This run uses the ASAP7 PDK with modified .lib files. The gates' delay, capacitance and power values were changed, so the results differ from those of the original ASAP7. The other PDK files (.lef, .gds, wire RC) are unchanged.

<file path="src/rtl/alu_decision_sequencer_if.sv">
// Row-request and action handshake bundle for alu_decision_sequencer.
//   in_valid / in_ready / img_row / velocity_en : one image row per request
//   out_valid / out_ready / action              : one action per row
// The master modport belongs to the row source / action consumer. The slave
// modport belongs to the sequencer.
interface alu_decision_sequencer_if;
    logic        in_valid;
    logic        in_ready;
    logic [15:0] img_row;
    logic        velocity_en;
    logic        out_valid;
    logic        out_ready;
    logic [1:0]  action;

    modport master (
        output in_valid, img_row, velocity_en, out_ready,
        input  in_ready, out_valid, action
    );

    modport slave (
        input  in_valid, img_row, velocity_en, out_ready,
        output in_ready, out_valid, action
    );
endinterface

</file>
<file path="src/rtl/alu_decision_sequencer.sv">
// alu_decision_sequencer: per-row obstacle-avoidance sequencer driving custom_alu.
// For each accepted row it issues the ALU chain
//   VELOCITY_GUARD -> OB_CHECK -> MOVE_LEFT/MOVE_RIGHT/STOP -> SUB/ADD
// and it tracks the car column. It emits one action per row over a valid/ready handshake.
// Ports:
//   clk, rst              clock and synchronous active-high reset
//   bus (slave)           row request in, action out (alu_decision_sequencer_if)
//   alu_opcode/a/b        registered ALU operands; this block is their only driver
//   alu_result/alu_valid  ALU response, sampled in the last wait cycle of each op
//   car_x                 current car column
//   err                   one-cycle pulse when an ALU op was sampled with alu_valid=0
//   stop_cnt/steer_cnt    row statistics (live only with ALU_SEQ_STATS_EN)
// Optional feature macro: ALU_SEQ_STATS_EN enables the saturating statistics counters.
module alu_decision_sequencer #(
    parameter int unsigned ALU_LAT    = 1,
    parameter int unsigned CAR_X_INIT = 7
) (
    input  logic                            clk,
    input  logic                            rst,
    alu_decision_sequencer_if.slave         bus,
    output logic [4:0]                      alu_opcode,
    output logic [15:0]                     alu_a,
    output logic [15:0]                     alu_b,
    input  logic [15:0]                     alu_result,
    input  logic                            alu_valid,
    output logic [3:0]                      car_x,
    output logic                            err,
    output logic [15:0]                     stop_cnt,
    output logic [15:0]                     steer_cnt
);

    localparam logic [4:0] OP_ADD   = 5'b00011;
    localparam logic [4:0] OP_SUB   = 5'b00100;
    localparam logic [4:0] OP_NOP   = 5'b01001;
    localparam logic [4:0] OP_OB    = 5'b01010;
    localparam logic [4:0] OP_LEFT  = 5'b01011;
    localparam logic [4:0] OP_RIGHT = 5'b01100;
    localparam logic [4:0] OP_STOP  = 5'b01101;
    localparam logic [4:0] OP_VG    = 5'b01111;

    localparam logic [1:0] ACT_STOP  = 2'd0;
    localparam logic [1:0] ACT_LEFT  = 2'd1;
    localparam logic [1:0] ACT_RIGHT = 2'd2;
    localparam logic [1:0] ACT_CONT  = 2'd3;

    localparam logic [3:0] S_IDLE      = 4'd0;
    localparam logic [3:0] S_VG_ISSUE  = 4'd1;
    localparam logic [3:0] S_VG_WAIT   = 4'd2;
    localparam logic [3:0] S_OB_ISSUE  = 4'd3;
    localparam logic [3:0] S_OB_WAIT   = 4'd4;
    localparam logic [3:0] S_ST_ISSUE  = 4'd5;
    localparam logic [3:0] S_ST_WAIT   = 4'd6;
    localparam logic [3:0] S_POS_ISSUE = 4'd7;
    localparam logic [3:0] S_POS_WAIT  = 4'd8;
    localparam logic [3:0] S_EMIT      = 4'd9;

    localparam logic [2:0] LAST_WAIT = 3'(ALU_LAT - 1);

    logic [3:0]  state_q,     state_d;
    logic [2:0]  wait_q,      wait_d;
    logic [15:0] row_q,       row_d;
    logic        vel_q,       vel_d;
    logic        in_ready_q,  in_ready_d;
    logic        out_valid_q, out_valid_d;
    logic [1:0]  action_q,    action_d;
    logic [4:0]  opcode_q,    opcode_d;
    logic [15:0] a_q,         a_d;
    logic [15:0] b_q,         b_d;
    logic [3:0]  car_q,       car_d;
    logic        err_q,       err_d;

    logic        lat_done_c;
    logic        left_free_c;
    logic        right_free_c;
    logic        go_emit;
    logic [1:0]  emit_act;

    // The result is usable in the last of the ALU_LAT wait cycles.
    assign lat_done_c   = (wait_q == LAST_WAIT);
    // Steering preference is decided locally. LEFT wins when both sides are free.
    assign left_free_c  = (car_q != 4'd0)  && !row_q[car_q - 4'd1];
    assign right_free_c = (car_q != 4'd15) && !row_q[car_q + 4'd1];

    // Next-state and next-output logic.
    always_comb begin
        state_d     = state_q;
        wait_d      = wait_q;
        row_d       = row_q;
        vel_d       = vel_q;
        out_valid_d = out_valid_q;
        action_d    = action_q;
        opcode_d    = opcode_q;
        a_d         = a_q;
        b_d         = b_q;
        car_d       = car_q;
        err_d       = 1'b0;
        go_emit     = 1'b0;
        emit_act    = ACT_STOP;

        case (state_q)
            S_IDLE: begin
                if (bus.in_valid && in_ready_q) begin
                    row_d   = bus.img_row;
                    vel_d   = bus.velocity_en;
                    state_d = S_VG_ISSUE;
                end
            end
            S_VG_ISSUE: begin
                opcode_d = OP_VG;
                a_d      = {15'b0, vel_q};
                b_d      = 16'd0;
                wait_d   = 3'd0;
                state_d  = S_VG_WAIT;
            end
            S_VG_WAIT: begin
                if (!lat_done_c) begin
                    wait_d = wait_q + 3'd1;
                end else if (!alu_valid) begin
                    err_d   = 1'b1;
                    go_emit = 1'b1;
                end else if (alu_result == 16'd3) begin
                    state_d = S_OB_ISSUE;
                end else begin
                    go_emit = 1'b1;
                end
            end
            S_OB_ISSUE: begin
                opcode_d = OP_OB;
                a_d      = row_q;
                b_d      = {12'b0, car_q};
                wait_d   = 3'd0;
                state_d  = S_OB_WAIT;
            end
            S_OB_WAIT: begin
                if (!lat_done_c) begin
                    wait_d = wait_q + 3'd1;
                end else if (!alu_valid) begin
                    err_d   = 1'b1;
                    go_emit = 1'b1;
                end else if (alu_result == 16'd3) begin
                    go_emit  = 1'b1;
                    emit_act = ACT_CONT;
                end else begin
                    state_d = S_ST_ISSUE;
                end
            end
            S_ST_ISSUE: begin
                if (left_free_c) begin
                    opcode_d = OP_LEFT;
                end else if (right_free_c) begin
                    opcode_d = OP_RIGHT;
                end else begin
                    opcode_d = OP_STOP;
                end
                a_d     = row_q;
                b_d     = {12'b0, car_q};
                wait_d  = 3'd0;
                state_d = S_ST_WAIT;
            end
            S_ST_WAIT: begin
                if (!lat_done_c) begin
                    wait_d = wait_q + 3'd1;
                end else if (!alu_valid) begin
                    err_d   = 1'b1;
                    go_emit = 1'b1;
                end else if (alu_result[1:0] == ACT_LEFT || alu_result[1:0] == ACT_RIGHT) begin
                    action_d = alu_result[1:0];
                    state_d  = S_POS_ISSUE;
                end else begin
                    go_emit = 1'b1;
                end
            end
            S_POS_ISSUE: begin
                opcode_d = (action_q == ACT_LEFT) ? OP_SUB : OP_ADD;
                a_d      = {12'b0, car_q};
                b_d      = 16'd1;
                wait_d   = 3'd0;
                state_d  = S_POS_WAIT;
            end
            S_POS_WAIT: begin
                if (!lat_done_c) begin
                    wait_d = wait_q + 3'd1;
                end else if (!alu_valid) begin
                    err_d   = 1'b1;
                    go_emit = 1'b1;
                end else begin
                    // STEER only picks a side that exists, so this never wraps.
                    car_d    = alu_result[3:0];
                    go_emit  = 1'b1;
                    emit_act = action_q;
                end
            end
            S_EMIT: begin
                if (bus.out_ready) begin
                    out_valid_d = 1'b0;
                    state_d     = S_IDLE;
                end
            end
            default: begin
                state_d = S_IDLE;
            end
        endcase

        // Common entry into EMIT. The ALU is parked on NOP while the action waits.
        if (go_emit) begin
            state_d     = S_EMIT;
            out_valid_d = 1'b1;
            action_d    = emit_act;
            opcode_d    = OP_NOP;
            a_d         = 16'd0;
            b_d         = 16'd0;
        end

        in_ready_d = (state_d == S_IDLE);
    end

    // State and output registers.
    always_ff @(posedge clk) begin
        if (rst) begin
            state_q     <= S_IDLE;
            wait_q      <= 3'd0;
            row_q       <= 16'd0;
            vel_q       <= 1'b0;
            in_ready_q  <= 1'b0;
            out_valid_q <= 1'b0;
            action_q    <= ACT_STOP;
            opcode_q    <= OP_NOP;
            a_q         <= 16'd0;
            b_q         <= 16'd0;
            car_q       <= 4'(CAR_X_INIT);
            err_q       <= 1'b0;
        end else begin
            state_q     <= state_d;
            wait_q      <= wait_d;
            row_q       <= row_d;
            vel_q       <= vel_d;
            in_ready_q  <= in_ready_d;
            out_valid_q <= out_valid_d;
            action_q    <= action_d;
            opcode_q    <= opcode_d;
            a_q         <= a_d;
            b_q         <= b_d;
            car_q       <= car_d;
            err_q       <= err_d;
        end
    end

`ifdef ALU_SEQ_STATS_EN
    logic [15:0] stop_cnt_q;
    logic [15:0] steer_cnt_q;

    // Count each accepted action. Both counters saturate.
    always_ff @(posedge clk) begin
        if (rst) begin
            stop_cnt_q  <= 16'd0;
            steer_cnt_q <= 16'd0;
        end else if (out_valid_q && bus.out_ready) begin
            if (action_q == ACT_STOP && stop_cnt_q != 16'hFFFF) begin
                stop_cnt_q <= stop_cnt_q + 16'd1;
            end
            if ((action_q == ACT_LEFT || action_q == ACT_RIGHT) && steer_cnt_q != 16'hFFFF) begin
                steer_cnt_q <= steer_cnt_q + 16'd1;
            end
        end
    end

    assign stop_cnt  = stop_cnt_q;
    assign steer_cnt = steer_cnt_q;
`else
    assign stop_cnt  = 16'd0;
    assign steer_cnt = 16'd0;
`endif

    assign bus.in_ready  = in_ready_q;
    assign bus.out_valid = out_valid_q;
    assign bus.action    = action_q;
    assign alu_opcode    = opcode_q;
    assign alu_a         = a_q;
    assign alu_b         = b_q;
    assign car_x         = car_q;
    assign err           = err_q;

endmodule
</file>
<file path="src/flat_wrapper.sv">
// flat-port wrapper written by rule: the top's interface ports become plain ports
module alu_decision_sequencer_flat 
#(
    parameter int unsigned ALU_LAT    = 1,
    parameter int unsigned CAR_X_INIT = 7
)
  (clk, rst, alu_opcode, alu_a, alu_b, alu_result, alu_valid, car_x, err, stop_cnt, steer_cnt, bus_in_valid, bus_img_row, bus_velocity_en, bus_out_ready, bus_in_ready, bus_out_valid, bus_action);
  alu_decision_sequencer_if bus_i ();
  input  logic clk;
  input  logic rst;
  output logic [4:0] alu_opcode;
  output logic [15:0] alu_a;
  output logic [15:0] alu_b;
  input  logic [15:0] alu_result;
  input  logic alu_valid;
  output logic [3:0] car_x;
  output logic err;
  output logic [15:0] stop_cnt;
  output logic [15:0] steer_cnt;
  input wire logic [$bits(bus_i.in_valid)-1:0] bus_in_valid;
  input wire logic [$bits(bus_i.img_row)-1:0] bus_img_row;
  input wire logic [$bits(bus_i.velocity_en)-1:0] bus_velocity_en;
  input wire logic [$bits(bus_i.out_ready)-1:0] bus_out_ready;
  output wire logic [$bits(bus_i.in_ready)-1:0] bus_in_ready;
  output wire logic [$bits(bus_i.out_valid)-1:0] bus_out_valid;
  output wire logic [$bits(bus_i.action)-1:0] bus_action;
  assign bus_i.in_valid = bus_in_valid;
  assign bus_i.img_row = bus_img_row;
  assign bus_i.velocity_en = bus_velocity_en;
  assign bus_i.out_ready = bus_out_ready;
  assign bus_in_ready = bus_i.in_ready;
  assign bus_out_valid = bus_i.out_valid;
  assign bus_action = bus_i.action;
  alu_decision_sequencer #(.ALU_LAT(ALU_LAT), .CAR_X_INIT(CAR_X_INIT)) u_core (.clk(clk), .rst(rst), .bus(bus_i), .alu_opcode(alu_opcode), .alu_a(alu_a), .alu_b(alu_b), .alu_result(alu_result), .alu_valid(alu_valid), .car_x(car_x), .err(err), .stop_cnt(stop_cnt), .steer_cnt(steer_cnt));
endmodule
</file>
<file path="config.mk">
export PLATFORM = asap7
export DESIGN_NAME = alu_decision_sequencer_flat
export DESIGN_NICKNAME = d
export VERILOG_FILES = /design/src/rtl/alu_decision_sequencer_if.sv /design/src/rtl/alu_decision_sequencer.sv /design/src/flat_wrapper.sv
export SDC_FILE = /design/constraint.sdc
export NUM_CORES = 1
export LEC_CHECK = 0
export BC_NLDM_LIB_FILES = /design/modified/asap7sc7p5t_AO_RVT_FF_nldm_211120.lib /design/modified/asap7sc7p5t_INVBUF_RVT_FF_nldm_220122.lib /design/modified/asap7sc7p5t_OA_RVT_FF_nldm_211120.lib /design/modified/asap7sc7p5t_SIMPLE_RVT_FF_nldm_211120.lib /design/modified/asap7sc7p5t_SEQ_RVT_FF_nldm_220123.lib
export BUFFER_PORTS_ARGS = -buffer_cell BUFx2_ASAP7_75t_R
export CORE_ASPECT_RATIO = 0.8
export CORE_MARGIN = 0.75
export CORE_UTILIZATION = 45
export CORNER = BC
export CTS_CLUSTER_DIAMETER = 20
export DETAILED_ROUTE_END_ITERATION = 7
export GPL_TIMING_DRIVEN = 0
export PLACE_DENSITY = 0.72
export SLEW_MARGIN = 0
export SYNTH_ARGS = -nofsm -noshare
export SYNTH_HDL_FRONTEND = slang
export SYNTH_SLANG_ARGS = --single-unit
</file>
<file path="constraint.sdc">
# times in ps, capacitances in fF
create_clock -name clk -period 190 [get_ports clk]
set_clock_uncertainty 10 [all_clocks]
set_input_delay 19 -clock clk [delete_from_list [all_inputs] [get_ports clk]]
set_output_delay 19 -clock clk [all_outputs]
set_load 2 [all_outputs]
</file>
<file path="asap7_excerpts/config.mk">
# Excerpt of asap7/config.mk
# A value set with ?= is a default, which the design's own settings replace.
export DONT_USE_CELLS          = *x1p*_ASAP7* *xp*_ASAP7*
export DONT_USE_CELLS          += SDF* ICG*
export IO_PLACER_H             ?= M4
export IO_PLACER_V             ?= M5
export MIN_ROUTING_LAYER       ?= M2
export MIN_CLK_ROUTING_LAYER   ?= M4
export MAX_ROUTING_LAYER       ?= M7
</file>
<file path="asap7_excerpts/tech.lef">
# Excerpt of asap7/lef/asap7_tech_1x_201209.lef
LAYER M2
  TYPE ROUTING ;
  DIRECTION HORIZONTAL ;
  WIDTH 0.018 ;
  PITCH 0.045 0.036 ;
END M2
LAYER M3
  TYPE ROUTING ;
  DIRECTION VERTICAL ;
  PITCH 0.036 ;
  WIDTH 0.018 ;
END M3
LAYER M4
  TYPE ROUTING ;
  DIRECTION HORIZONTAL ;
  PITCH 0.048 ;
  WIDTH 0.024 ;
END M4
LAYER M5
  TYPE ROUTING ;
  DIRECTION VERTICAL ;
  PITCH 0.048 ;
  WIDTH 0.024 ;
END M5
LAYER M6
  TYPE ROUTING ;
  DIRECTION HORIZONTAL ;
  PITCH 0.064 ;
  WIDTH 0.032 ;
END M6
LAYER M7
  TYPE ROUTING ;
  DIRECTION VERTICAL ;
  PITCH 0.064 ;
  WIDTH 0.032 ;
  TYPE ROUTING ;
  DIRECTION VERTICAL ;
END M7
# Excerpt of asap7/lef/asap7sc7p5t_28_R_1x_220121a.lef
SITE asap7sc7p5t
  CLASS CORE ;
  SIZE 0.054 BY 0.270 ;
END asap7sc7p5t
</file>
<file path="asap7_excerpts/setRC.tcl">
# Excerpt of asap7/setRC.tcl
# Resistance in kohm and capacitance in fF, per um of wire. Final timing uses extracted values instead.
set_layer_rc -layer M2 -resistance 4.62311E-02 -capacitance 1.84542E-01
set_layer_rc -layer M3 -resistance 3.63251E-02 -capacitance 1.53955E-01
set_layer_rc -layer M4 -resistance 2.03083E-02 -capacitance 1.89434E-01
set_layer_rc -layer M5 -resistance 1.93005E-02 -capacitance 1.71593E-01
set_layer_rc -layer M6 -resistance 1.18619E-02 -capacitance 1.76146E-01
set_layer_rc -layer M7 -resistance 1.25311E-02 -capacitance 1.47030E-01
set_wire_rc -signal -resistance 3.23151E-02 -capacitance 1.73323E-01
set_wire_rc -clock -resistance 5.13971E-02 -capacitance 1.44549E-01
</file>
<file path="asap7_excerpts/modified/cells.lib">
/* Modified .lib (not the original ASAP7 values) */
/* An excerpt, not the whole library; the values are the modified ones that the flow read. Cells:
   for some kinds of gate, the type with the most total area after synthesis of the first run. It
   also covers part of the worst setup path after synthesis of the first run. Some of that path's
   arcs have their delay table, with only the index points near the path's slews and loads. Of an
   arc's conditions, only those that set its delay on the path are kept. Further tables are
   examples, with their first few index points only. All files have the units and conditions of the
   first. Everything else is left out. */
/* /design/modified/asap7sc7p5t_AO_RVT_FF_nldm_211120.lib (modified) */
library (asap7sc7p5t_AO_RVT_FF_nldm_211120) {
  delay_model : table_lookup;
  capacitive_load_unit (1,ff);
  leakage_power_unit : "1pW";
  time_unit : "1ps";
  voltage_unit : "1V";
  nom_voltage : 0.77;
  lu_table_template (delay_template_7x7_x1) {
    variable_1 : input_net_transition;
    variable_2 : total_output_net_capacitance;
  }
  cell (AO21x1_ASAP7_75t_R) {
    area : 0.08748;
    leakage_power () {
      value : 77.0942;
    }
    pin (Y) {
      direction : output;
      function : "(A1 * A2) + (B)";
    }
    pin (A1) {
      direction : input;
      capacitance : 0.620008;
      rise_capacitance : 0.620008;
      fall_capacitance : 0.611597;
    }
    pin (A2) {
      direction : input;
      capacitance : 0.634173;
      rise_capacitance : 0.634173;
      fall_capacitance : 0.634001;
    }
    pin (B) {
      direction : input;
      capacitance : 0.634463;
      rise_capacitance : 0.626818;
      fall_capacitance : 0.634463;
    }
  }
  cell (AO221x1_ASAP7_75t_R) {
    area : 0.1458;
    pin (Y) {
      direction : output;
      function : "(A1 * A2) + (B1 * B2) + (C)";
      timing () {
        related_pin : "B2";
        timing_sense : positive_unate;
        timing_type : combinational;
        when : "(A1 * !A2 * B1 * !C)";
        cell_fall (delay_template_7x7_x1) {
          index_1 ("5, 10");
          index_2 ("1.44, 2.88, 5.76");
          values ( \
            "11.9682, 14.2658, 18.2643", \
            "12.6233, 14.9243, 18.923" \
          );
        }
      }
    }
    pin (A1) {
      direction : input;
      capacitance : 0.524398;
      rise_capacitance : 0.51688;
      fall_capacitance : 0.524398;
    }
    pin (A2) {
      direction : input;
      capacitance : 0.490212;
      rise_capacitance : 0.487368;
      fall_capacitance : 0.490212;
    }
    pin (B1) {
      direction : input;
      capacitance : 0.570435;
      rise_capacitance : 0.570421;
      fall_capacitance : 0.570435;
    }
    pin (B2) {
      direction : input;
      capacitance : 0.537586;
      rise_capacitance : 0.537586;
      fall_capacitance : 0.532511;
    }
    pin (C) {
      direction : input;
      capacitance : 0.534412;
      rise_capacitance : 0.526688;
      fall_capacitance : 0.534412;
    }
  }
}
/* /design/modified/asap7sc7p5t_INVBUF_RVT_FF_nldm_220122.lib (modified) */
library (asap7sc7p5t_INVBUF_RVT_FF_nldm_211120) {
  lu_table_template (delay_template_7x7_x1) {
    variable_1 : input_net_transition;
    variable_2 : total_output_net_capacitance;
  }
  power_lut_template (power_template_7x7_x1) {
    variable_1 : input_transition_time;
    variable_2 : total_output_net_capacitance;
  }
  cell (BUFx2_ASAP7_75t_R) {
    area : 0.0729;
    leakage_power () {
      value : 77.411;
    }
    pin (Y) {
      direction : output;
      function : "A";
      timing () {
        related_pin : "A";
        timing_sense : positive_unate;
        timing_type : combinational;
        cell_rise (delay_template_7x7_x1) {
          index_1 ("5, 10, 20");
          index_2 ("1.44, 2.88");
          values ( \
            "11.293, 13.3283", \
            "12.65, 14.6801", \
            "15.0548, 17.0722" \
          );
        }
      }
      internal_power () {
        related_pin : "A";
        rise_power (power_template_7x7_x1) {
          index_1 ("5, 10");
          index_2 ("1.44, 2.88");
          values ( \
            "0.187005, 0.195539", \
            "0.181407, 0.188838" \
          );
        }
      }
    }
    pin (A) {
      direction : input;
      capacitance : 0.796318;
      rise_capacitance : 0.796318;
      fall_capacitance : 0.795854;
    }
  }
  cell (INVx1_ASAP7_75t_R) {
    area : 0.04374;
    leakage_power () {
      value : 24.136;
    }
    pin (Y) {
      direction : output;
      function : "!A";
      timing () {
        related_pin : "A";
        timing_sense : negative_unate;
        timing_type : combinational;
        cell_rise (delay_template_7x7_x1) {
          index_1 ("5, 10, 20");
          index_2 ("0.72, 1.44");
          values ( \
            "4.63325, 6.39499", \
            "5.95176, 7.89517", \
            "7.81771, 10.3991" \
          );
        }
      }
    }
    pin (A) {
      direction : input;
      capacitance : 0.711065;
      rise_capacitance : 0.711025;
      fall_capacitance : 0.711065;
    }
  }
}
/* /design/modified/asap7sc7p5t_OA_RVT_FF_nldm_211120.lib (modified) */
library (asap7sc7p5t_OA_RVT_FF_nldm_211120) {
  lu_table_template (delay_template_7x7_x1) {
    variable_1 : input_net_transition;
    variable_2 : total_output_net_capacitance;
  }
  power_lut_template (power_template_7x7_x1) {
    variable_1 : input_transition_time;
    variable_2 : total_output_net_capacitance;
  }
  cell (OA211x2_ASAP7_75t_R) {
    area : 0.11664;
    leakage_power () {
      value : 61.5272;
    }
    pin (Y) {
      direction : output;
      function : "(A1 * B * C) + (A2 * B * C)";
      timing () {
        related_pin : "A1";
        timing_sense : positive_unate;
        timing_type : combinational;
        cell_rise (delay_template_7x7_x1) {
          index_1 ("5, 10, 20");
          index_2 ("1.44, 2.88, 5.76");
          values ( \
            "11.4218, 13.1237, 15.9345", \
            "12.2594, 13.9048, 16.7292", \
            "13.8721, 15.5575, 18.3712" \
          );
        }
      }
      internal_power () {
        related_pin : "C";
        when : "(!A1 * A2 * B)";
        rise_power (power_template_7x7_x1) {
          index_1 ("5, 10, 20");
          index_2 ("1.44, 2.88");
          values ( \
            "0.174147, 0.1787", \
            "0.172532, 0.176931", \
            "0.170528, 0.174244" \
          );
        }
      }
    }
    pin (A1) {
      direction : input;
      capacitance : 0.752221;
      rise_capacitance : 0.745928;
      fall_capacitance : 0.752221;
    }
    pin (A2) {
      direction : input;
      capacitance : 0.792882;
      rise_capacitance : 0.792393;
      fall_capacitance : 0.792882;
    }
    pin (B) {
      direction : input;
      capacitance : 0.607454;
      rise_capacitance : 0.607454;
      fall_capacitance : 0.598104;
    }
    pin (C) {
      direction : input;
      capacitance : 0.621693;
      rise_capacitance : 0.621693;
      fall_capacitance : 0.610407;
    }
  }
}
/* /design/modified/asap7sc7p5t_SIMPLE_RVT_FF_nldm_211120.lib (modified) */
library (asap7sc7p5t_SIMPLE_RVT_FF_nldm_250407) {
  lu_table_template (delay_template_7x7) {
    variable_1 : input_net_transition;
    variable_2 : total_output_net_capacitance;
  }
  cell (AND2x2_ASAP7_75t_R) {
    area : 0.08748;
    cell_leakage_power : 77.6811;
    leakage_power () {
      value : 77.6811;
    }
    pin (Y) {
      direction : output;
      function : "(A * B)";
    }
    pin (A) {
      direction : input;
      capacitance : 0.791738;
      rise_capacitance : 0.791738;
      fall_capacitance : 0.77593;
    }
    pin (B) {
      direction : input;
      capacitance : 0.807815;
      rise_capacitance : 0.806595;
      fall_capacitance : 0.807815;
    }
  }
  cell (AND5x2_ASAP7_75t_R) {
    area : 0.2916;
    pin (Y) {
      direction : output;
      function : "(A * B * C * D * E)";
      timing () {
        related_pin : "A";
        timing_sense : positive_unate;
        timing_type : combinational;
        cell_rise (delay_template_7x7) {
          index_1 ("5, 10, 20");
          index_2 ("5.76, 11.52");
          values ( \
            "24.9794, 32.7809", \
            "25.9944, 33.8106", \
            "28.1391, 35.9336" \
          );
        }
      }
    }
    pin (A) {
      direction : input;
      capacitance : 1.52128;
      rise_capacitance : 1.51659;
      fall_capacitance : 1.52128;
    }
    pin (B) {
      direction : input;
      capacitance : 1.45404;
      rise_capacitance : 1.45404;
      fall_capacitance : 1.41063;
    }
    pin (C) {
      direction : input;
      capacitance : 1.49855;
      rise_capacitance : 1.49855;
      fall_capacitance : 1.45475;
    }
    pin (D) {
      direction : input;
      capacitance : 1.45193;
      rise_capacitance : 1.45193;
      fall_capacitance : 1.40315;
    }
    pin (E) {
      direction : input;
      capacitance : 1.43552;
      rise_capacitance : 1.43552;
      fall_capacitance : 1.38669;
    }
  }
  cell (NAND2x1_ASAP7_75t_R) {
    area : 0.08748;
    cell_leakage_power : 65.7205;
    leakage_power () {
      value : 65.7205;
    }
    pin (Y) {
      direction : output;
      function : "(!A) + (!B)";
      timing () {
        related_pin : "B";
        timing_sense : negative_unate;
        timing_type : combinational;
        cell_rise (delay_template_7x7) {
          index_1 ("5, 10, 20");
          index_2 ("2.88, 5.76");
          values ( \
            "6.01583, 9.78167", \
            "6.8062, 10.5985", \
            "8.45975, 12.259" \
          );
        }
      }
    }
    pin (A) {
      direction : input;
      capacitance : 1.11135;
      rise_capacitance : 1.11135;
      fall_capacitance : 1.07667;
    }
    pin (B) {
      direction : input;
      capacitance : 1.11297;
      rise_capacitance : 1.11131;
      fall_capacitance : 1.11297;
    }
  }
  cell (NOR2x1_ASAP7_75t_R) {
    area : 0.08748;
    cell_leakage_power : 44.038;
    leakage_power () {
      value : 44.038;
    }
    pin (Y) {
      direction : output;
      function : "(!A * !B)";
      timing () {
        related_pin : "A";
        timing_sense : negative_unate;
        timing_type : combinational;
        cell_rise (delay_template_7x7) {
          index_1 ("5, 10");
          index_2 ("0.72, 1.44, 2.88");
          values ( \
            "5.62883, 7.19599, 10.2612", \
            "6.63989, 8.25707, 11.3376" \
          );
        }
      }
    }
    pin (A) {
      direction : input;
      capacitance : 1.04586;
      rise_capacitance : 1.01064;
      fall_capacitance : 1.04586;
    }
    pin (B) {
      direction : input;
      capacitance : 1.06002;
      rise_capacitance : 1.06002;
      fall_capacitance : 1.05814;
    }
  }
  cell (OR3x1_ASAP7_75t_R) {
    area : 0.08748;
    cell_leakage_power : 43.684;
    leakage_power () {
      value : 43.684;
    }
    pin (Y) {
      direction : output;
      function : "(A) + (B) + (C)";
      timing () {
        related_pin : "B";
        timing_sense : positive_unate;
        timing_type : combinational;
        cell_fall (delay_template_7x7) {
          index_1 ("5, 10, 20");
          index_2 ("0.72, 1.44");
          values ( \
            "13.4518, 15.247", \
            "14.1924, 15.9828", \
            "15.7324, 17.5213" \
          );
        }
      }
    }
    pin (A) {
      direction : input;
      capacitance : 0.817119;
      rise_capacitance : 0.817119;
      fall_capacitance : 0.815584;
    }
    pin (B) {
      direction : input;
      capacitance : 0.766484;
      rise_capacitance : 0.751825;
      fall_capacitance : 0.766484;
    }
    pin (C) {
      direction : input;
      capacitance : 0.807835;
      rise_capacitance : 0.791454;
      fall_capacitance : 0.807835;
    }
  }
  cell (OR5x1_ASAP7_75t_R) {
    area : 0.11664;
    pin (Y) {
      direction : output;
      function : "(A) + (B) + (C) + (D) + (E)";
      timing () {
        related_pin : "E";
        timing_sense : positive_unate;
        timing_type : combinational;
        cell_fall (delay_template_7x7) {
          index_1 ("5, 10");
          index_2 ("1.44, 2.88, 5.76, 11.52");
          values ( \
            "24.2784, 27.8845, 33.8351, 44.1475", \
            "24.8578, 28.4715, 34.4177, 44.7304" \
          );
        }
      }
    }
    pin (A) {
      direction : input;
      capacitance : 0.709175;
      rise_capacitance : 0.709175;
      fall_capacitance : 0.706795;
    }
    pin (B) {
      direction : input;
      capacitance : 0.653097;
      rise_capacitance : 0.638855;
      fall_capacitance : 0.653097;
    }
    pin (C) {
      direction : input;
      capacitance : 0.650593;
      rise_capacitance : 0.635659;
      fall_capacitance : 0.650593;
    }
    pin (D) {
      direction : input;
      capacitance : 0.6511;
      rise_capacitance : 0.635006;
      fall_capacitance : 0.6511;
    }
    pin (E) {
      direction : input;
      capacitance : 0.702061;
      rise_capacitance : 0.684943;
      fall_capacitance : 0.702061;
    }
  }
  cell (TIELOx1_ASAP7_75t_R) {
    area : 0.04374;
    cell_leakage_power : 1.20633;
    leakage_power () {
      value : 1.20633;
    }
    pin (L) {
      direction : output;
      function : "0";
    }
  }
  cell (XNOR2x2_ASAP7_75t_R) {
    area : 0.16038;
    cell_leakage_power : 77.1825;
    leakage_power () {
      value : 77.1825;
    }
    pin (Y) {
      direction : output;
      function : "(A * B) + (!A * !B)";
      timing () {
        related_pin : "A";
        timing_sense : non_unate;
        timing_type : combinational;
        cell_rise (delay_template_7x7) {
          index_1 ("5, 10, 20");
          index_2 ("1.44, 2.88, 5.76");
          values ( \
            "13.2706, 14.7217, 17.327", \
            "14.01, 15.4646, 18.0673", \
            "15.3043, 16.757, 19.3664" \
          );
        }
      }
    }
    pin (A) {
      direction : input;
      capacitance : 1.10388;
      rise_capacitance : 1.09735;
      fall_capacitance : 1.10388;
    }
    pin (B) {
      direction : input;
      capacitance : 1.03463;
      rise_capacitance : 1.03463;
      fall_capacitance : 0.936581;
    }
  }
}
/* /design/modified/asap7sc7p5t_SEQ_RVT_FF_nldm_220123.lib (modified) */
library (asap7sc7p5t_SEQ_RVT_FF_nldm_220123) {
  lu_table_template (delay_template_7x7) {
    variable_1 : input_net_transition;
    variable_2 : total_output_net_capacitance;
  }
  power_lut_template (passive_power_template_7x1) {
    variable_1 : input_transition_time;
  }
  cell (DFFHQNx1_ASAP7_75t_R) {
    area : 0.2916;
    leakage_power () {
      value : 87.4048;
    }
    pin (QN) {
      direction : output;
      function : "IQN";
      timing () {
        related_pin : "CLK";
        timing_sense : non_unate;
        timing_type : rising_edge;
        cell_rise (delay_template_7x7) {
          index_1 ("5, 10");
          index_2 ("0.72, 1.44, 2.88");
          values ( \
            "17.5525, 19.2848, 22.1171", \
            "18.3705, 20.082, 22.9175" \
          );
        }
      }
    }
    pin (CLK) {
      direction : input;
      capacitance : 0.636852;
      rise_capacitance : 0.631288;
      fall_capacitance : 0.636852;
      internal_power () {
        when : "(!D * !QN)";
        fall_power (passive_power_template_7x1) {
          index_1 ("5, 10, 20");
          values ( \
            "0.47446, 0.47063, 0.467221" \
          );
        }
      }
    }
    pin (D) {
      direction : input;
      capacitance : 0.758047;
      rise_capacitance : 0.758047;
      fall_capacitance : 0.755492;
    }
    ff (IQN,IQNN) {
      clocked_on : "CLK";
      next_state : "!D";
    }
  }
}
</file>
# results with the modified .lib
# Use of the excerpt's cells after synthesis of the first run
# synth_cells_by_type
cell_type	count	total_area_um2
DFFHQNx1	57	16.621
BUFx2	64	4.666
OA211x2	36	4.199
NAND2x1	38	3.324
INVx1	51	2.231
NOR2x1	22	1.925
AO21x1	18	1.575
OR3x1	16	1.400
AND2x2	11	0.962
XNOR2x2	4	0.642
AO221x1	4	0.583
OR5x1	3	0.350
AND5x2	1	0.292
TIELOx1	1	0.044
other types (17)	78	9.637
all cells	404	48.449

# Cell delays on the worst setup path before layout of the first run
# No wires, ideal clock.
# synth_launch
path_type	input -> register
input_arrival_ps	19.0
# synth_arcs
cell_type	pins	edges	input_slew_ps	output_load_fF	arc_delay_ps	t_out_ps
OR4x1	D->Y	fall->fall	0.0	0.70	17.2	36.2
OR5x1	E->Y	fall->fall	6.9	3.19	28.7	65.0
OR3x1	B->Y	fall->fall	16.9	0.53	14.8	79.7
AO221x1	B2->Y	fall->fall	5.4	2.36	13.5	93.2
NAND2x1	B->Y	fall->rise	9.0	5.11	9.6	102.8
AND2x2	B->Y	rise->rise	17.8	4.63	20.0	122.8
AND5x2	A->Y	rise->rise	15.4	0.76	20.4	143.2
# synth_capture
t_arrival_ps	143.2
required_ps	172.0
slack_ps	28.9

# results with the modified .lib
==> results of run 1 <==
-- cells in the final DEF, fill, tap and decap left out, types with 2 or more instances in the layout --
cell / netlist / final
BUFx2: 64 / 182
DFFHQNx1: 57 / 57
INVx1: 51 / 52
TIELOx1: 1 / 45
NAND2x1: 38 / 38
OA211x2: 36 / 36
NOR2x1: 22 / 22
AO21x1: 18 / 18
OR3x1: 16 / 16
OA22x2: 16 / 16
AND2x2: 11 / 11
OR4x1: 9 / 9
BUFx4: 0 / 9
AND3x1: 8 / 8
OR2x2: 6 / 6
AOI211x1: 6 / 6
OA21x2: 5 / 5
XNOR2x2: 4 / 4
OAI21x1: 4 / 4
XOR2x2: 4 / 4
AO32x1: 4 / 4
AO221x1: 4 / 4
BUFx3: 3 / 3
OR5x1: 3 / 3
AOI21x1: 3 / 3
INVx2: 2 / 2
AOI22x1: 2 / 2
AND4x1: 2 / 2
AOI221x1: 2 / 2
BUFx12: 0 / 2
BUFx8: 0 / 2
-- kinds of logic after synthesis --
| family | synth area share |
|---|---|
| buf+inv | 0.150 |
| simple gates | 0.222 |
| compound gates | 0.257 |
| flops | 0.343 |
| xor+xnor | 0.0265 |
| other cells | 0.000903 |
-- power by group through the flow --
stage	Clock, mW	Combinational (mW)	Sequential [mW]
after floorplan	0	0.782	0.492
after global placement	0	0.918	0.504
after detailed placement	0	0.926	0.505
after CTS	0.394	0.955	0.495
after global routing	0.412	1.00	0.500
final	0.390	0.960	0.495
-- cell type report --
| cell class | instances | area (sq um) | share of cell area |
|---|---|---|---|
| multi-input cells | 226 | 24.5 | 0.390 |
| flip-flops and latches | 57 | 16.6 | 0.265 |
| repair buffers | 118 | 8.60 | 0.137 |
| plain buffers | 67 | 4.93 | 0.0784 |
| inverters | 53 | 2.35 | 0.0374 |
| well taps | 68 | 1.98 | 0.0316 |
| tie cells | 45 | 1.97 | 0.0313 |
| clock buffers | 13 | 1.74 | 0.0276 |
| clock inverters | 2 | 0.131 | 0.00209 |
-- layer usage --
layer / GRT usage / wire, um / vias to the layer above
M2: 0.217 / 423 / 2040
M1: - / - / 1636
M6: 0 / 0 / 0
M4: 0.0341 / 107 / 86
M3: 0.188 / 490 / 261
M7: 0 / 0 / -
M5: 0.0307 / 46 / 0
-- sequential cells by signal, summed over array words and instances, names as in the netlist --
name,flops
u_core.alu_a,16
u_core.row_q,16
u_core.alu_b,4
u_core.alu_opcode,4
u_core.car_x,4
u_core.state_q,4
u_core.wait_q,3
u_core.bus.action,2
u_core.bus.in_ready,1
u_core.bus.out_valid,1
u_core.err,1
u_core.vel_q,1
-- worst min-delay path by stage --
stage | from | endpoint | slack [ps] | cells after the start
6_report | alu_result[0] | u_core.car_x[0]$_SDFFE_PP1P_ | 3 | 4
5_1_grt | bus_img_row[7] | u_core.row_q[7]$_SDFFE_PP0P_ | 1 | 4
4_1_cts | alu_result[1] | u_core.car_x[1]$_SDFFE_PP1P_ | 2 | 4
3_5_place_dp | u_core.alu_opcode[1]$_SDFFE_PP0P_ | u_core.alu_opcode[1]$_SDFFE_PP0P_ | 11 | 1
3_3_place_gp | u_core.alu_opcode[1]$_SDFFE_PP0P_ | u_core.alu_opcode[1]$_SDFFE_PP0P_ | 11 | 1
2_1_floorplan | u_core.alu_a[0]$_SDFFE_PP0P_ | u_core.alu_a[0]$_SDFFE_PP0P_ | 10 | 1
-- critical path, stage by stage (launching register included) --
cell and delay (ps):
DFFHQNx1 19, BUFx2 21, INVx1 22, AND2x2 27, NAND2x1 17, BUFx2 28, OAI21x1 6, OA211x2 15
-- repair_timing --
| item | 4_1_cts | 5_1_grt |
|---|---|---|
| hold buffers | 49 | 0 |
| setup endpoints to repair | 0 | 0 |
| hold endpoints to repair | 30 | 0 |
-- per-stage QoR --
step	std cells	area, sq um	power, mW	hold WS [ps]	setup slack [ps]
6_report	649	62.8	1.84	3.06	9.87
5_1_grt	649	62.8	1.92	1.37	6.53
4_1_cts	649	62.8	1.84	2.23	15.5
3_5_place_dp	585	57.4	1.43	10.9	10.6
3_3_place_gp	585	57.4	1.42	10.8	11.1
2_1_floorplan	448	50.4	1.27	9.95	28.9
==> impl_metrics.py, run 1 <==
metrics = {
    "cts": {
        "clkSlewWorstSetupHoldPaths_ps": 15,
        "cts_tree": "done",
        "clkLatencyLatePin_ps": 43,
        "post_cts.repair.setup_buffers": 0,
        "cts_sinks": 57,
        "cts_resized": 0,
        "cts_buffer_depth": 2,
        "ctsHtreeMaxLevel": 3,
        "clock_tree.root_cell": "BUFx4",
        "cts_made_buffers": 9,
    },
    "worst_setup_path": {
        "reg2reg_slack_ps": 10,
        "cp.required_ps": 220,
        "r2r_cells": 7,
        "worstReg2RegStart": "u_core.state_q[0]$_SDFF_PP0_",
        "worstPathArrival_ps": 210,
        "endpoint_kind": "flip-flop",
        "startpoint_type": "flip-flop",
        "cp-endpoint": "u_core.alu_b[0]$_SDFFE_PP0P_",
        "r2r-end": "u_core.alu_b[0]$_SDFFE_PP0P_",
        "crit_type": "flip-flop to flip-flop",
        "startpoint": "u_core.state_q[0]$_SDFF_PP0_",
        "path_max_fanout": 10,
    },
    "drt": {
        "wirelength_um": 1070,
        "via_per_inst": 6.20,
        "drcViolationCount": 0,
        "ant_nets": 0,
        "vias": 4023,
        "drt_iter0_markers": 109,
        "wl_per_cell_um": 1.64,
        "first_pass_iters": 4,
    },
    "global_route": {
        "grt_pass1_vias": 3880,
        "overflow": 0,
        "grt_pass1_wl_um": 1710,
        "grt.total_usage": 0.0962,
        "grt_max_degree": 11,
    },
    "floorplanning": {
        "dieArea_sq_um": 141,
        "num_rows": 34,
        "core_sq_um": 106,
        "num_io_pins": 116,
        "fp.dieW_um": 13.1,
        "initial_core_util": 0.457,
        "die_y_um": 10.8,
    },
    "synth": {
        "synth_top_area_cell": "DFFHQNx1",
        "synthTopCellsByCount": "BUFx2 (64), DFFHQNx1 (57), INVx1 (51)",
        "dominantRegCellSynth": "DFFHQNx1",
        "syn_avg_cell_area_sq_um": 0.120,
        "yosysUniqueCellTypes": 31,
        "synthCells": 404,
        "synth_area_leaders": "DFFHQNx1 (34%), BUFx2 (9.6%), OA211x2 (8.7%), NAND2x1 (6.9%), OA22x2 (4.8%)",
        "synth_top_area_share": 0.343,
        "ys_async_sr_fraction": 0,
        "ys_seq_area_frac": 0.343,
        "synth-warning-count": 1,
        "synth-seq-cells": 57,
        "synth_area_sq_um": 48.4,
        "yosysMostFrequentCell": "BUFx2",
    },
    "cells_and_area": {
        "synthToLayoutAreaGrowth_pct": 29.7,
        "final_nets": 615,
        "drive_above_1_share": 0.491,
        "n_fill_cell": 613,
        "antenna_cells": 0,
        "final_util": 0.592,
    },
    "timing": {
        "worst_pin_slew_ps": 45.0,
        "setup_viol": 0,
        "slew_headroom": 0.859,
        "min_period_ps": 180,
        "min_period_over_period": 0.948,
        "drv_slew": 0,
        "final.setup.tns_ps": 0,
        "max_freq_mhz": 5550,
        "rsz0062_at_grt": "false",
        "finalHoldViolations": 0,
    },
    "placement": {
        "dp_hpwl_um": 819,
        "place_congestion": 0.577,
        "portBuffers": 69,
    },
    "pwr": {
        "switching_share": 0.462,
        "ir_worst_vdd_mv": 5.41,
        "p_leak_nw": 29.7,
        "p_int_mw": 0.992,
        "switchingPower_mw": 0.853,
        "seq_power_share": 0.268,
        "p_per_area_nw_per_um2": 29400,
        "p_clk_frac": 0.212,
        "combPwrFrac": 0.520,
    },
    "flow_run": {
        "drv_cap": 0,
    },
    "outcome": {
        "status": "complete, no violations",
    },
    "hold_path": {
        "min_path_type": "input port to flip-flop",
    },
}
Power figures use the tool's default switching activity.
==> run 2: changes to the inputs <==
ABC_AREA = 1   (was unset)
CORE_UTILIZATION = 30   (was 45)
PLACE_DENSITY = unset   (was 0.72)
# results with the modified .lib
==> run 2 against run 1 <==
  * Sequential share of layout area shrank 1.9 points
  * Final cell count rose by 13%
  * Setup slack better by 21 ps
  * Hold slack lost 1.0 ps
  * Clock-buffer cell count did not move
  * Flip-flop and latch count did not move
  * Area after synthesis rose by 7.9%
  * Utilization down 20 points
  * Combinational power increased by 12%
  * Routed wire length up 9.9%
  * Critical endpoint is now car_x[0]
==> impl_metrics.py, run 2 <==
metrics = {
    "global_route": {
        "grt_max_degree": 11,
        "grt_pass1_wl_um": 1900,
        "grt_pass1_vias": 4092,
        "grt.total_usage": 0.0683,
        "overflow": 0,
    },
    "synth": {
        "synth-seq-cells": 57,
        "synthTopCellsByCount": "NAND2x1 (78), INVx1 (72), DFFHQNx1 (57)",
        "ys_seq_area_frac": 0.318,
        "synth_top_area_cell": "DFFHQNx1",
        "yosysMostFrequentCell": "NAND2x1",
        "yosysUniqueCellTypes": 32,
        "synth_area_leaders": "DFFHQNx1 (32%), NAND2x1 (13%), BUFx2 (7.8%), INVx1 (6.0%), NOR2x1 (5.0%)",
        "synthCells": 462,
        "ys_async_sr_fraction": 0,
        "synth_top_area_share": 0.318,
        "synth_area_sq_um": 52.3,
        "syn_avg_cell_area_sq_um": 0.113,
        "dominantRegCellSynth": "DFFHQNx1",
        "synth-warning-count": 1,
    },
    "timing": {
        "slew_headroom": 0.791,
        "hold_ws_ps": 2.02,
        "rsz0062_at_grt": "false",
        "min_period_over_period": 0.840,
        "drv_slew": 0,
        "setup_viol": 0,
        "min_period_ps": 160,
        "finalHoldViolations": 0,
        "final.setup.tns_ps": 0,
        "max_freq_mhz": 6270,
        "worst_pin_slew_ps": 66.9,
    },
    "placement": {
        "portBuffers": 70,
        "place_congestion": 0.547,
        "dp_hpwl_um": 936,
    },
    "cells_and_area": {
        "antenna_cells": 0,
        "final_common_cell": "BUFx2",
        "seqCellArea_sq_um": 16.6,
        "synthToLayoutAreaGrowth_pct": 29.5,
        "multi_input_comb_area_sq_um": 27.0,
        "n_fill_cell": 934,
        "final_nets": 678,
        "final_cell_mix": "BUFx2 (179), NAND2x1 (78), INVx1 (72), DFFHQNx1 (57), TIELOx1 (45)",
        "drive_above_1_share": 0.428,
    },
    "cts": {
        "clkSlewWorstSetupHoldPaths_ps": 16,
        "post_cts.repair.setup_buffers": 0,
        "ctsHtreeMaxLevel": 3,
        "cts_resized": 0,
        "cts_tree": "done",
        "clock_tree.root_cell": "BUFx4",
        "cts_made_buffers": 9,
        "cts_buffer_depth": 2,
        "clkLatencyLatePin_ps": 44,
        "cts_hold_buf": 52,
        "cts_sinks": 57,
    },
    "hold_path": {
        "min_path_cells": 4,
        "min_path_type": "input port to flip-flop",
    },
    "pwr": {
        "combPwrFrac": 0.544,
        "switching_share": 0.487,
        "seq_power_share": 0.243,
        "p_int_mw": 1.02,
        "p_per_area_nw_per_um2": 29200,
        "ir_worst_vdd_mv": 7.28,
        "p_clk_frac": 0.213,
        "power.total_mw": 1.98,
        "p_leak_nw": 34.5,
        "switchingPower_mw": 0.965,
    },
    "drt": {
        "via_per_inst": 5.75,
        "drcViolationCount": 0,
        "vias": 4204,
        "wirelength_um": 1170,
        "wl_per_cell_um": 1.60,
        "ant_nets": 0,
        "route.m3.wl_um": 494,
        "drt-m2-wl_um": 516,
        "drt_iter0_markers": 67,
        "routed-wl-m4_um": 114,
        "first_pass_iters": 3,
    },
    "floorplanning": {
        "num_rows": 43,
        "core_sq_um": 171,
        "fp.dieW_um": 16.3,
        "die_y_um": 13.3,
        "dieArea_sq_um": 216,
        "initial_core_util": 0.305,
        "num_io_pins": 116,
    },
    "worst_setup_path": {
        "cp.required_ps": 161,
        "endpoint_kind": "output port",
        "startpoint_type": "flip-flop",
        "crit_type": "flip-flop to output port",
        "worstPathArrival_ps": 131,
        "path_max_fanout": 10,
        "r2r_cells": 13,
    },
    "outcome": {
        "status": "complete, no violations",
    },
    "flow_run": {
        "drv_cap": 0,
    },
}
-- run 2: worst paths after layout --
path / to / from / slack, ps
setup / recovery: car_x[0] / u_core.car_x[0]$_SDFFE_PP1P_ / 30
hold / removal: u_core.row_q[12]$_SDFFE_PP0P_ / bus_img_row[12] / 2
setup reg to reg: u_core.bus.action[0]$_SDFFE_PP0P_ / u_core.state_q[3]$_SDFF_PP0_ / 37
hold reg to reg: u_core.alu_opcode[1]$_SDFFE_PP0P_ / u_core.alu_opcode[1]$_SDFFE_PP0P_ / 13
-- run 2: cells by family after synthesis --
kind of cell / count (synthesis) / synth area share
AND/OR/NAND/NOR: 161 / 0.296
buffers and inverters: 141 / 0.165
AO/OA/AOI/OAI: 97 / 0.206
flip-flops: 57 / 0.318
XOR/XNOR: 5 / 0.0153
other: 1 / 0.000837
-- run 2: critical path: stages (launching register included) --
cell	delay, ps
DFFHQNx1	23
BUFx2	25
INVx1	19
BUFx2	18
-- run 2: power groups by stage --
stage	sequential, mW	combinational [mW]	clock (mW)
floorplan	0.482	0.891	0
global placement	0.493	1.03	0
detailed placement	0.494	1.04	0
CTS	0.483	1.08	0.425
global route	0.488	1.13	0.441
finish	0.482	1.08	0.421
-- run 2: area by class of cell --
type / instances / area share
multi-input cells: 263 / 0.399
flip-flops and latches: 57 / 0.246
repair buffers: 123 / 0.132
plain buffers: 62 / 0.0741
inverters: 79 / 0.0530
well taps: 86 / 0.0370
tie cells: 45 / 0.0291
clock buffers: 13 / 0.0256
clock inverters: 3 / 0.00409
-- run 2: layer usage --
metal  global-route usage  up-vias  share of wire
M1                      -     1741              -
M2                  0.167     2151           0.44
M3                  0.117      238           0.42
M4                 0.0308       74          0.097
M5                 0.0206        0          0.040
M6                      0        0              0
M7                      0        -              0
-- run 2: per-stage QoR --
stage / worst slack, ps / cells / utilization / cell area [sq um]
2_1_floorplan: 51.8 / 506 / - / 54.2
3_3_place_gp: 40.4 / 662 / 0.361 / 61.8
3_5_place_dp: 40.0 / 662 / 0.361 / 61.8
4_1_cts: 30.6 / 730 / 0.395 / 67.6
5_1_grt: 25.2 / 731 / 0.396 / 67.7
6_report: 30.5 / 731 / 0.396 / 67.7
==> run 3: changes to the inputs <==
clock period = 130 ps   (was 190 ps; I/O delays follow)
# results with the modified .lib
==> run 3 against run 2 <==
  * The run now ends with setup timing unresolved
  * Non-clock buffer count increased by 40
  * Register-to-register slack got worse by 52 ps
  * Critical endpoint is now u_core.alu_a[5]$_SDFFE_PP0P_
  * Combinational power increased by 64%
  * Hold slack improved by 1.1 ps
  * Critical path depth increased by 6
  * Final area increased by 6.2%
  * Critical path type is now flip-flop to flip-flop
  * Largest power group unchanged
  * Sequential power increased by 48%
==> impl_metrics.py, run 3 (synthesized netlist as in run 2, its figures left out) <==
metrics = {
    "cts": {
        "cts_made_buffers": 9,
        "ctsHtreeMaxLevel": 3,
        "cts_tree": "done",
        "cts_sinks": 57,
        "clock_tree.root_cell": "BUFx4",
        "clkSlewWorstSetupHoldPaths_ps": 15,
        "cts_buffer_depth": 2,
        "clkLatencyLatePin_ps": 43,
    },
    "drt": {
        "wl_per_cell_um": 1.58,
        "wirelength_um": 1220,
        "first_pass_iters": 3,
        "drt_iter0_markers": 36,
        "routed-wl-m4_um": 118,
        "vias": 4458,
        "route.m3.wl_um": 533,
        "via_per_inst": 5.78,
        "ant_nets": 0,
        "drt-m2-wl_um": 522,
        "drcViolationCount": 0,
    },
    "worst_setup_path": {
        "startpoint_type": "flip-flop",
        "crit_type": "flip-flop to flip-flop",
        "worstPathArrival_ps": 173,
        "r2r-end": "u_core.alu_a[5]$_SDFFE_PP0P_",
        "reg2reg_slack_ps": -15,
        "endpoint_kind": "flip-flop",
        "r2r_cells": 9,
        "path_max_fanout": 10,
        "worstReg2RegStart": "u_core.state_q[0]$_SDFF_PP0_",
        "cp.required_ps": 158,
    },
    "cells_and_area": {
        "drive_above_1_share": 0.474,
        "n_fill_cell": 871,
        "final_nets": 718,
        "multi_input_comb_area_sq_um": 27.2,
        "synthToLayoutAreaGrowth_pct": 37.5,
        "antenna_cells": 0,
        "fin_cells": 771,
        "final_cell_mix": "BUFx2 (194), NAND2x1 (75), INVx1 (68), DFFHQNx1 (55), TIELOx1 (45)",
        "seqCellArea_sq_um": 16.7,
        "final_common_cell": "BUFx2",
    },
    "placement": {
        "portBuffers": 70,
        "placed_cells": 662,
        "place_congestion": 0.550,
        "dp_hpwl_um": 930,
    },
    "pwr": {
        "p_clk_frac": 0.188,
        "switchingPower_mw": 1.46,
        "p_per_area_nw_per_um2": 42500,
        "p_leak_nw": 39.0,
        "p_int_mw": 1.59,
        "combPwrFrac": 0.579,
        "seq_power_share": 0.234,
        "ir_worst_vdd_mv": 9.87,
        "switching_share": 0.478,
    },
    "outcome": {
        "violations": "setup timing",
        "status": "finished with violations",
    },
    "floorplanning": {
        "dieArea_sq_um": 216,
        "die_y_um": 13.3,
        "fp.dieW_um": 16.3,
        "core_sq_um": 171,
        "initial_core_util": 0.305,
        "num_io_pins": 116,
        "num_rows": 43,
    },
    "hold_path": {
        "min_path_cells": 9,
        "hold_end": "u_core.bus.action[1]$_SDFFE_PP0P_",
        "min_path_type": "input port to flip-flop",
        "hold_start": "alu_result[11]",
    },
    "timing": {
        "max_freq_mhz": 6890,
        "hold_ws_ps": 3.13,
        "finalHoldViolations": 0,
        "worst_pin_slew_ps": 73.0,
        "setup_viol": 51,
        "min_period_ps": 145,
        "drv_slew": 0,
        "rsz0062_at_grt": "true",
        "setup_slack_ps": -15.2,
        "min_period_over_period": 1.12,
        "final.setup.tns_ps": -356,
        "slew_headroom": 0.772,
    },
    "global_route": {
        "grt_max_degree": 11,
        "grt_pass1_wl_um": 1940,
        "grt_pass1_vias": 4386,
        "grt.total_usage": 0.0694,
        "overflow": 0,
    },
    "flow_run": {
        "drv_cap": 0,
    },
}
## run 3: area by class of cell
class / instances / area share
Inverter: 79 / 0.0523
Sequential cell: 57 / 0.232
Clock buffer: 13 / 0.0233
Timing Repair Buffer: 163 / 0.172
Multi-Input combinational cell: 263 / 0.378
Clock inverter: 3 / 0.00243
Tie cell: 45 / 0.0274
Buffer: 62 / 0.0771
Tap cell: 86 / 0.0349
## run 3: routing by layer
layer  global-route usage  up-vias  part of all wire
M7                      0        -                 0
M5                 0.0189        0             0.035
M1                      -     1821                 -
M3                  0.128      266              0.44
M4                 0.0250       69             0.097
M2                  0.168     2302              0.43
M6                      0        0                 0
## run 3: worst max path at each step
stage	startpoint	to	slack (ps)	cells past startpoint
after floorplan	u_core.state_q[0]$_SDFF_PP0_	u_core.alu_a[15]$_SDFFE_PP0P_	-4	9
after global placement	u_core.state_q[0]$_SDFF_PP0_	u_core.alu_a[2]$_SDFFE_PP0P_	-16	10
after detailed placement	u_core.state_q[0]$_SDFF_PP0_	u_core.alu_a[2]$_SDFFE_PP0P_	-15	10
after CTS	u_core.state_q[0]$_SDFF_PP0_	u_core.alu_a[5]$_SDFFE_PP0P_	-13	9
after global routing	u_core.state_q[0]$_SDFF_PP0_	u_core.alu_a[4]$_SDFFE_PP0P_	-20	9
final	u_core.state_q[0]$_SDFF_PP0_	u_core.alu_a[5]$_SDFFE_PP0P_	-15	9
## run 3: critical path: stages, from the launching register on
cell and delay [ps]:
DFFHQNx1 23, BUFx6f 14, NAND2x2 6, NOR2x2 8, OR2x6 15, NAND2x2 5, INVx3 6, NAND2x2 10
BUFx12f 16, AND3x2 18
## run 3: metrics by stage
step	worst slack [ps]	area [sq um]	total power, mW	utilization
floorplan	-3.87	54.3	2.01	-
global placement	-15.6	61.9	2.23	0.362
detailed placement	-15.5	61.9	2.24	0.362
CTS	-13.0	71.2	3.01	0.416
global route	-19.7	71.9	3.16	0.420
finish	-15.2	71.9	3.05	0.420
## run 3: power groups by stage
stage	Clock (mW)	Combinational, mW	Sequential [mW]
floorplan	0	1.30	0.706
global placement	0	1.51	0.722
detailed placement	0	1.52	0.721
CTS	0.576	1.73	0.710
global route	0.597	1.85	0.722
finish	0.574	1.77	0.713
## run 3: timing repair
item / CTS / global route
endpoints found under the hold margin: 28 / 0
resized for setup: 35 / 5
pin swaps: 3 / 2
gates cloned: 4 / 0
hold buffers: 73 / 0
setup buffers: 10 / 6
setup endpoints to repair: 50 / 55
